[config.mk]
export PLATFORM = ihp-sg13g2
export DESIGN_NAME = sum3_share_ctrl
export DESIGN_NICKNAME = d
export VERILOG_FILES = /design/src/rtl/sum3_share_pkg.sv /design/src/rtl/sum3_share_ctrl_rr_pick.sv /design/src/rtl/sum3_share_ctrl.sv
export SDC_FILE = /design/constraint.sdc
export NUM_CORES = 1
export LEC_CHECK = 0
export BUFFER_PORTS_ARGS = -buffer_cell sg13g2_buf_2
export CORE_ASPECT_RATIO = 2
export CORE_UTILIZATION = 46
export CTS_BUF_LIST = sg13g2_buf_4 sg13g2_buf_8
export DETAILED_ROUTE_END_ITERATION = 16
export PLACE_DENSITY_LB_ADDON = 0.2
export RECOVER_POWER = 100
export SKIP_CTS_REPAIR_TIMING = 1
export SYNTH_ARGS = -nofsm -noshare
export SYNTH_HDL_FRONTEND = slang
export SYNTH_SLANG_ARGS = --single-unit
export TNS_END_PERCENT = 50
[constraint.sdc]
create_clock -name clk -period 2.9 [get_ports clk]
set_input_delay 0.58 -clock clk [delete_from_list [all_inputs] [get_ports clk]]
set_output_delay 0.58 -clock clk [all_outputs]
set_load 0.02 [all_outputs]
[src/rtl/sum3_share_pkg.sv]
// Shared types and helpers for the sum3_share_ctrl block.
//   state_t    : controller FSM states
//   DW_DEFAULT : default operand/sum width of the summing engine
//   clog2      : ceiling log2 for sizing index and counter fields
package sum3_share_pkg;

  localparam int unsigned DW_DEFAULT = 8;

  typedef enum logic [2:0] {
    IDLE = 3'd0,
    S0   = 3'd1,
    S1   = 3'd2,
    S2   = 3'd3,
    WAIT = 3'd4,
    RESP = 3'd5
  } state_t;

  function automatic int unsigned clog2(input int unsigned n);
    int unsigned r;
    r = 0;
    while ((32'd1 << r) < n) r++;
    return r;
  endfunction

endpackage

[src/rtl/sum3_share_ctrl_rr_pick.sv]
// Combinational round-robin selector: first set bit of req scanning upward
// from rr_ptr with wrap-around.
//   req     : request vector
//   rr_ptr  : index with highest priority this round
//   idx_c   : selected requester (0 when nothing is requesting)
//   valid_c : at least one request is set
module rr_pick #(
  parameter int unsigned NREQ = 4,
  parameter int unsigned IW   = 2
) (
  input  logic [NREQ-1:0] req,
  input  logic [IW-1:0]   rr_ptr,
  output logic [IW-1:0]   idx_c,
  output logic            valid_c
);

  logic [IW-1:0] cand;

  // Walk the ring from rr_ptr; the first hit wins.
  always_comb begin
    idx_c   = '0;
    valid_c = 1'b0;
    cand    = '0;
    for (int unsigned k = 0; k < NREQ; k++) begin
      cand = IW'((32'(rr_ptr) + k) % NREQ);
      if (!valid_c && req[cand]) begin
        idx_c   = cand;
        valid_c = 1'b1;
      end
    end
  end

endmodule

[src/rtl/sum3_share_ctrl.sv]
// Round-robin controller sharing one 3-operand summing engine among NREQ
// requesters, with a watchdog that completes a hung transaction with err=1.
//   clk, reset          : clock, asynchronous active-high reset
//   req, req_ops        : request levels and per-requester operand triplets
//   done, err, sum_out  : one-hot completion strobe, timeout flag, result
//   gnt_id, busy        : current/last grant index, controller not idle
//   acc_start, acc_d    : engine start pulse and serial operand bus
//   acc_ready, acc_sum  : engine result strobe and result
module sum3_share_ctrl
  import sum3_share_pkg::*;
#(
  parameter int unsigned NREQ    = 4,
  parameter int unsigned DW      = DW_DEFAULT,
  parameter int unsigned TIMEOUT = 64
) (
  input  logic                       clk,
  input  logic                       reset,
  input  logic [NREQ-1:0]            req,
  input  logic [NREQ*3*DW-1:0]       req_ops,
  output logic [NREQ-1:0]            done,
  output logic                       err,
  output logic [DW-1:0]              sum_out,
  output logic [clog2(NREQ)-1:0]     gnt_id,
  output logic                       busy,
  output logic                       acc_start,
  output logic [DW-1:0]              acc_d,
  input  logic                       acc_ready,
  input  logic [DW-1:0]              acc_sum
);

  localparam int unsigned IW  = clog2(NREQ);
  localparam int unsigned CW  = clog2(TIMEOUT);
  localparam int unsigned OPW = 3 * DW;

  state_t          state, state_nxt;
  logic [IW-1:0]   rr_ptr, rr_d;
  logic [CW-1:0]   cnt_q, cnt_d;
  logic [OPW-1:0]  ops_q, ops_d;
  logic [IW-1:0]   pick_idx;
  logic            pick_valid;
  logic [OPW-1:0]  sel_ops;
  logic            tmo_c;

  // Next values of the registered outputs
  logic [NREQ-1:0] done_d;
  logic            err_d;
  logic [DW-1:0]   sum_d;
  logic [IW-1:0]   gnt_d;
  logic            busy_d;
  logic            start_d;
  logic [DW-1:0]   accd_d;

  // Per-requester operand view of the flat input bus.
  logic [OPW-1:0] ops_arr [NREQ];
  for (genvar gi = 0; gi < NREQ; gi++) begin : g_ops
    assign ops_arr[gi] = req_ops[gi*OPW +: OPW];
  end

  rr_pick #(.NREQ(NREQ), .IW(IW)) u_pick (
    .req     (req),
    .rr_ptr  (rr_ptr),
    .idx_c   (pick_idx),
    .valid_c (pick_valid)
  );

  assign sel_ops = ops_arr[pick_idx];
  assign tmo_c   = (cnt_q == CW'(TIMEOUT - 1));

  // State, datapath and output registers.
  always_ff @(posedge clk or posedge reset) begin
    if (reset) begin
      state     <= IDLE;
      rr_ptr    <= '0;
      cnt_q     <= '0;
      ops_q     <= '0;
      done      <= '0;
      err       <= 1'b0;
      sum_out   <= '0;
      gnt_id    <= '0;
      busy      <= 1'b0;
      acc_start <= 1'b0;
      acc_d     <= '0;
    end else begin
      state     <= state_nxt;
      rr_ptr    <= rr_d;
      cnt_q     <= cnt_d;
      ops_q     <= ops_d;
      done      <= done_d;
      err       <= err_d;
      sum_out   <= sum_d;
      gnt_id    <= gnt_d;
      busy      <= busy_d;
      acc_start <= start_d;
      acc_d     <= accd_d;
    end
  end

  // Next-state logic; acc_ready takes priority over an expiring watchdog.
  always_comb begin
    state_nxt = state;
    unique case (state)
      IDLE:    if (pick_valid) state_nxt = S0;
      S0:      state_nxt = S1;
      S1:      state_nxt = S2;
      S2:      state_nxt = WAIT;
      WAIT:    if (acc_ready || tmo_c) state_nxt = RESP;
      RESP:    state_nxt = IDLE;
      default: state_nxt = IDLE;
    endcase
  end

  // Output/datapath next values. Outputs are registered, so each value is
  // computed one cycle ahead of the state in which it must appear.
  always_comb begin
    done_d  = '0;
    err_d   = err;
    sum_d   = sum_out;
    gnt_d   = gnt_id;
    busy_d  = (state_nxt != IDLE);
    start_d = 1'b0;
    accd_d  = '0;
    ops_d   = ops_q;
    cnt_d   = cnt_q;
    rr_d    = rr_ptr;
    unique case (state)
      IDLE: begin
        if (pick_valid) begin
          gnt_d   = pick_idx;
          ops_d   = sel_ops;
          start_d = 1'b1;
          accd_d  = sel_ops[0 +: DW];
        end
      end
      S0: accd_d = ops_q[DW +: DW];
      S1: accd_d = ops_q[2*DW +: DW];
      S2: cnt_d  = '0;
      WAIT: begin
        cnt_d = cnt_q + CW'(1);
        if (acc_ready) begin
          sum_d          = acc_sum;
          err_d          = 1'b0;
          done_d[gnt_id] = 1'b1;
        end else if (tmo_c) begin
          sum_d          = '0;
          err_d          = 1'b1;
          done_d[gnt_id] = 1'b1;
        end
      end
      RESP: begin
        // Completed requester drops to lowest priority for the next round.
        if (gnt_id == IW'(NREQ - 1)) rr_d = '0;
        else                         rr_d = gnt_id + IW'(1);
      end
      default: ;
    endcase
  end

endmodule

==> metrics, run 1 <==
Post-Layout Cell Count=449; top cell types by occurrence after synthesis=dfrbpq_1 (52), mux2_1 (50), nand2_1 (42), a22oi_1 (32), inv_1 (23); Main synth FF type=dfrbpq_1; FF-to-FF setup slack=1030 ps; DR WL/cell=26.40 µm; slowest cell on the critical path=a221oi_1; Layout Nets=558; post-synthesis compound-gate area fraction=13.37%; share of power burned in the clock network=14.0%; Reg2Reg Launch Point=rr_ptr[1]; status=completed; Hold Vio Cnt, Final=0; CP arrival=2160 ps; proportion of layout cells with a drive suffix above 1=26.28%; most frequent cell after synthesis=dfrbpq_1; Flop pwr share=52.2%; post-synthesis mux area share=17.31%; Starting DRT DRC Count=115; Reg clk slew, reported paths=30 ps; Register Area=2547 µm²; Logic pwr share=33.7%; CP max stage delay=390 ps; crit path launch type=primary input; Yosys reg bits=52; sw frac=27.81%; first-pass GRT wire length=17,930 µm; Mapped Nets=399; post-route setup TNS=0 ps; Diodes inserted=0; Syn Inst Count=288; CTS tree=built; Power Total=2.852 mW; PortBufs=135; DRC viols=0; Post-DP Area=6414 µm²; CP Capture Type=flop; Reg-to-Reg End=acc_d[5]; Simple-Gate Fraction of Synth Area=11.98%; Unique masters post-synth=25; Initial Utilization=47.50%; CTS H-tree depth=3; Critical Path RT=2950 ps; worst slew pin tran=469.2 ps; GRT overflow=0; total CTS buffers=9; Worst Hold End=err; gpl congestion=0.5566; RSZ-0062 raised after global routing=false; die area=20,550 µm²; main combinational cell family by area after synthesis=multiplexers; DR vias=2,513; Mapped Avg Cell Area=18.21 µm²; # Taps=0; Setup Skew=2.358 ps; DIE WIDTH=110.5 µm; Root Buffer=buf_8; clock sink count=52; max-fanout violation count=0; worst hold start=err; All-Layer GR Usage=7.986%; First-pass DRT Iterations=4; Synth area leaders=dfrbpq_1 (49%), mux2_1 (17%), a22oi_1 (6.6%), nand2_1 (5.8%), a221oi_1 (3.0%); reg2reg path depth=7; DP Cell Count=436; Crit Path Class=in2reg; leakage power=318.0 nW; Hold Path Stages=2; post-route ant nets=0; initial antenna violation count=0; crit-path max FO=8; XOR/XNOR Fraction of Synth Area=0.8306%; P&R area growth vs syn=25.57%; HPWL after DPL=9990 µm; final instance area=6584 µm²; worst-path cell chain=buf_1, mux2_1, a221oi_1, buf_1, buf_1, mux2_1, a221oi_1, inv_1; Via-to-Cell Ratio=5.597; Chip Height=186.0 µm; fin crit period=2107 ps; endpoints failing setup=0; final WL=11,860 µm; fill count=596; Slew Limit Fails=0; Crit path top cell by count=buf_1; # IOs=136; period utilisation layout=72.65%; fmax=0.4747 GHz; Slew Limit Headroom=81.29%; Yosys top cell by area=dfrbpq_1; vias in the first global route=2,657; row cnt=39; Multi-input gate area=2273 µm²; Max Root-Sink Buffers=2; Yosys top cell area share=48.59%; pin count of the biggest net entering global routing=9; Hold Path Class=reg2reg; Seq/Total Area, Yosys=48.59%; P_sw=793.3 µW; Core Region=11,040 µm²; YS warnings=1; Max VDD drop=5685 µV; worst skew pair latency=170 ps; PwrDens=433.2 nW/µm²; MaxCap Viol Count=0; cell area after synthesis=5244 µm²; Pint=2.059 mW
[power by group through the flow]
stage               logic (mW)  registers [mW]  clock network [mW]
global route              1.07            1.51               0.432
global placement         0.984            1.49                   0
CTS                       1.00            1.49               0.408
detailed placement       0.999            1.50                   0
finish                   0.962            1.49               0.401
floorplan                0.712            1.55                   0
[worst max-delay path, delay by kind of cell]
kind	cells	cell delay [ps]
multiplexers	2	330
buffers and inverters	4	690
AO/OA/AOI/OAI	2	540
[how the worst max path moves through the flow]
stage            from  endpoint  slack [ps]  cells past startpoint
4_1_cts        req[0]  acc_d[5]         880                      8
3_3_place_gp   req[0]  acc_d[2]         770                      8
2_1_floorplan   reset  acc_d[0]        1200                      1
3_5_place_dp   req[0]  acc_d[5]         700                      8
5_1_grt        req[0]  acc_d[3]         690                      8
6_report       req[0]  acc_d[5]         790                      8
[cell usage in the layout (no fill, tap or decap), types with 7 or more instances in the layout]
cell      instances
buf_8             9
o21ai_1           7
a221oi_1         11
buf_2           108
mux2_1           50
a22oi_1          32
buf_1            57
inv_1            27
nor2_1           20
dfrbpq_1         52
nand2_1          42
[stage by stage]
stage | worst slack, ps | hold slack (ps) | util (%)
CTS | 884.9 | 289.7 | 60.22
finish | 793.3 | 288.0 | 59.65
detailed placement | 695.5 | 278.7 | 58.10
floorplan | 1202 | 262.5 | -
global route | 685.6 | 314.7 | 59.65
global placement | 769.6 | 271.7 | 58.10
[layer usage]
layer / vias up / global-route usage [%] / wire length, µm
Metal1: 1385 / - / -
Metal2: 1094 / 22.04 / 6936
Metal3: 34 / 11.38 / 4746
Metal4: 0 / 0 / 172
Metal5: - / 0 / 0
[state kept, by name, indices dropped and copies added (netlist names)]
register and count:
sum_out 8, gnt_id 2, state 3, done 4
err 1, acc_start 1, ops_q 16, busy 1
cnt_q 6, acc_d 8, rr_ptr 2
[kinds of logic (layout without fill, tap and decap cells)]
family	count (synthesis)	count (layout)
mux	50	50
flops	52	52
simple gates	80	80
compound gates	62	62
buf+inv	41	202
xor+xnor	3	3
[cell type report]
cell class | instances | share of cell area [%]
inverters | 24 | 2.067
clock inverters | 4 | 0.3307
flip-flops and latches | 52 | 38.69
clock buffers | 9 | 3.224
multi-input cells | 195 | 34.53
repair buffers | 165 | 21.16
(Power assumes the default switching activity.)
==> inputs of run 2 (changes only) <==
==> constraint.sdc (replaced) <==
create_clock -name clk -period 2.1 [get_ports clk]
set_input_delay 0.42 -clock clk [delete_from_list [all_inputs] [get_ports clk]]
set_output_delay 0.42 -clock clk [all_outputs]
set_load 0.02 [all_outputs]
==> run 2 against run 1 <==
Final area grew 0.28%. Clock power grew 36%. Worst hold slack is essentially flat. First-iteration DRC count grew 37%. Critical endpoint is now ops_q[17]. Final cell count grew 0.45%. Highest routed layer unchanged. Largest power group unchanged. Worst setup slack lost 440 ps.
==> metrics, run 2 (same netlist as run 1, synthesis figures left out) <==
period utilisation layout=83.15%; Core Region=11,040 µm²; Worst Hold End=rr_ptr[0]; Hold Path Class=reg2reg; Reg-to-Reg End=ops_q[17]; Post-Layout Cell Count=451; final WL=11,970 µm; post-route setup TNS=0 ps; First-pass DRT Iterations=4; proportion of layout cells with a drive suffix above 1=26.61%; Max Root-Sink Buffers=2; crit-path max FO=8; DR vias=2,486; # IOs=136; Crit Path Class=in2reg; Hold Path Stages=2; WL Metal2=6980 µm; GRT overflow=0; fmax=0.5727 GHz; status=completed; P&R area growth vs syn=25.92%; row cnt=39; total CTS buffers=9; Reg clk slew, reported paths=30 ps; CP arrival=1800 ps; Biggest register=ops_q; Power Total=3.937 mW; fill count=595; Slew Limit Fails=0; Routed Metal4 length=198 µm; DRC viols=0; pin count of the biggest net entering global routing=9; Slew Limit Headroom=87.11%; CTS H-tree depth=3; biggest regs=ops_q: 16 flops, acc_d: 8 flops, sum_out: 8 flops; max-fanout violation count=0; most common cell after layout, fill and taps aside=buf_2; Setup Skew=1.991 ps; Initial Utilization=47.50%; first-pass GRT wire length=18,350 µm; crit path launch type=primary input; worst skew pair latency=170 ps; die area=20,550 µm²; routed wire length on Metal3=4791 µm; PwrDens=596.3 nW/µm²; Layout Nets=560; leakage power=318.8 nW; Multi-input gate area=2273 µm²; most frequent cells in the layout=buf_2 (110), buf_1 (57), dfrbpq_1 (52); Hold Vio Cnt, Final=0; fin crit period=1746 ps; DP Cell Count=438; number of flip-flops in the largest register=16; reg2reg path depth=8; Critical Path RT=2160 ps; post-route ant nets=0; CTS tree=built; MaxCap Viol Count=0; Max VDD drop=3155 µV; Diodes inserted=0; Register Area=2547 µm²; clock sink count=52; Reg2Reg Launch Point=rr_ptr[1]; endpoints failing setup=0; FF-to-FF setup slack=440 ps; initial antenna violation count=0; All-Layer GR Usage=8.315%; PortBufs=135; Starting DRT DRC Count=157; HPWL after DPL=10,160 µm; Via-to-Cell Ratio=5.512; CP Capture Type=flop; RSZ-0062 raised after global routing=false; gpl congestion=0.5342; vias in the first global route=2,674; Chip Height=186.0 µm; DIE WIDTH=110.5 µm; worst hold start=rr_ptr[0]; # Taps=0; DR WL/cell=26.54 µm; worst slew pin tran=323.2 ps; Root Buffer=buf_8
==> run 2: through the flow <==
| step | utilization (%) | hold slack (ps) | setup slack, ps | instance area (µm²) |
|---|---|---|---|---|
| detailed placement | 58.33 | 282.6 | 294.9 | 6439 |
| global placement | 58.33 | 272.4 | 323.5 | 6439 |
| CTS | 60.45 | 290.9 | 475.3 | 6673 |
| global route | 59.81 | 302.9 | 196.6 | 6603 |
| floorplan | - | 262.5 | 562.0 | 5244 |
| finish | 59.81 | 287.7 | 353.8 | 6603 |
==> run 2: layout make-up <==
class	instances	area share (%)
Clock inverter	4	0.3298
Multi-Input combinational cell	195	34.43
Clock buffer	9	3.215
Timing Repair Buffer	167	21.38
Inverter	24	2.061
Sequential cell	52	38.58
==> run 2: where the power goes <==
part | internal (mW) | total (mW) | switching [mW]
Combinational | 0.617 | 1.33 | 0.715
Clock | 0.321 | 0.547 | 0.226
Sequential | 1.91 | 2.06 | 0.150
Total | 2.85 | 3.94 | 1.09
==> run 2: worst max-delay path by stage <==
stage	start	endpoint	slack (ps)	depth (start not counted)
after floorplan	reset	acc_d[0]	560	1
after global placement	req[0]	ops_q[17]	320	9
after detailed placement	req[2]	ops_q[17]	290	9
after CTS	req[0]	ops_q[17]	480	9
after global routing	req[2]	ops_q[17]	200	9
final	req[2]	ops_q[17]	350	9
==> run 2: worst max-delay path, stage by stage <==
cell,delay (ps)
buf_1,80
nor2b_1,100
a221oi_1,200
buf_1,260
buf_1,220
buf_2,180
mux2_1,190
a22oi_1,80
nand2_1,60
==> run 2: per-layer routing <==
| metal | global-route usage [%] | up-vias | part of all wire (%) |
|---|---|---|---|
| Metal4 | 0 | 0 | 1.7 |
| Metal5 | 0 | - | 0 |
| Metal2 | 23.02 | 1064 | 58 |
| Metal3 | 11.80 | 40 | 40 |
| Metal1 | - | 1382 | - |
==> inputs of run 3 (changes only) <==
==> constraint.sdc (replaced) <==
create_clock -name clk -period 1.5 [get_ports clk]
set_input_delay 0.3 -clock clk [delete_from_list [all_inputs] [get_ports clk]]
set_output_delay 0.3 -clock clk [all_outputs]
set_load 0.02 [all_outputs]
==> run 3 against run 2 <==
Clock skew is 0.65 ps higher. Sequential cell count stayed put. First-iteration DRC count is 28% lower. Clock power is 42% higher. Core utilization is 1.8 points higher. Largest power group unchanged.
==> metrics, run 3 (same netlist as run 1, synthesis figures left out) <==
MaxCap Viol Count=0; period utilisation layout=94.03%; crit path launch type=flop; initial antenna violation count=0; DIE WIDTH=110.5 µm; worst slew pin tran=328.1 ps; final instance area=6804 µm²; CTS H-tree depth=3; slowest cell on the critical path=a221oi_1; # IOs=136; Diodes inserted=0; PortBufs=135; Setup Skew=2.642 ps; biggest regs=ops_q: 16 flops, acc_d: 8 flops, sum_out: 8 flops; Util after Layout=61.64%; final WL=12,190 µm; Chip Height=186.0 µm; most common cell after layout, fill and taps aside=buf_2; fmax=0.7090 GHz; leakage power=302.4 nW; number of flip-flops in the largest register=16; first-pass GRT wire length=18,520 µm; fill count=609; clock sink count=52; post-place setup slack=-209.2 ps; PwrDens=835.6 nW/µm²; CTS tree=built; post-route ant nets=0; DR vias=2,626; HPWL after DPL=10,260 µm; Power Total=5.686 mW; Core Region=11,040 µm²; # Taps=0; die area=20,550 µm²; total CTS buffers=9; Initial Utilization=47.50%; Slew Limit Headroom=86.91%; P&R area growth vs syn=29.76%; vias in the first global route=2,788; Root Buffer=buf_8; gpl congestion=0.5381; Starting DRT DRC Count=113; endpoints failing setup=0; Max Root-Sink Buffers=2; CP arrival=1470 ps; DR WL/cell=26.17 µm; Reg clk slew, reported paths=30 ps; pin count of the biggest net entering global routing=9; CP Capture Type=flop; row cnt=39; Hold Path Class=reg2reg; status=completed; fin crit period=1410 ps; max-fanout violation count=0; CP max stage delay=210 ps; First-pass DRT Iterations=4; Crit Path Class=reg2reg; Layout Nets=575; worst skew pair latency=170 ps; Hold Vio Cnt, Final=0; GRT overflow=0; proportion of layout cells with a drive suffix above 1=29.18%; Slew Limit Fails=0; Via-to-Cell Ratio=5.635; final setup margin=89.56 ps; Post-DP Area=6568 µm²; crit-path max FO=5; Max VDD drop=18,530 µV; Biggest register=ops_q; DRC viols=0; most frequent cells in the layout=buf_2 (117), buf_1 (59), dfrbpq_1 (51); All-Layer GR Usage=8.366%; Critical Path RT=1560 ps; worst-path cell chain=mux2_1, a221oi_1, buf_8, buf_8, buf_2, buf_1, mux2_1, a221oi_1, inv_1
-- run 3: through the flow --
| step | hold WS [ps] | TNS (ps) | std cells |
|---|---|---|---|
| after floorplan | 262.5 | 0 | 288 |
| after CTS | 289.3 | -435.7 | 465 |
| after global placement | 273.0 | -15.74 | 450 |
| after detailed placement | 278.6 | -1428 | 452 |
| final | 285.6 | 0 | 466 |
| after global routing | 307.1 | -4.974 | 466 |
-- run 3: final cells by class --
class                      count  area (µm²)  share of cell area, %
clock buffer                   9       212.3                  3.120
inverter                      24       136.1                  2.000
clock inverter                 4       21.77                 0.3200
sequential                    52        2549                  37.47
timing repair buffer         182        1604                  23.57
multi-input combinational    195        2281                  33.52
-- run 3: worst paths after layout --
| check | endpoint | startpoint | slack, ps | cells past startpoint |
|---|---|---|---|---|
| max reg2reg | acc_d[1] | rr_ptr[1] | 90 | 9 |
| min reg2reg | rr_ptr[0] | rr_ptr[0] | 290 | 2 |
| min in group asynchronous | state[1] | reset | 540 | 3 |
| max in group asynchronous | state[2] | reset | 660 | 4 |
| min | rr_ptr[0] | rr_ptr[0] | 290 | 2 |
| max | acc_d[1] | rr_ptr[1] | 90 | 9 |
-- run 3: critical path: cells and delay by family (launching register included) --
kind | cells | cell delay [ps]
buf+inv | 5 | 450
compound gates | 2 | 340
mux | 2 | 320
flops | 1 | 190
-- run 3: power breakdown --
| group | internal [mW] | total [mW] | switching [mW] |
|---|---|---|---|
| registers | 2.67 | 2.88 | 0.211 |
| logic | 0.987 | 2.03 | 1.04 |
| clock network | 0.449 | 0.775 | 0.326 |
| total | 4.11 | 5.69 | 1.58 |
-- run 3: metal layers --
layer	vias to the layer above	routed length (µm)	track usage, %
Metal5	-	0	0
Metal4	0	164	0
Metal3	34	4982	11.81
Metal2	1176	7047	23.24
Metal1	1416	-	-
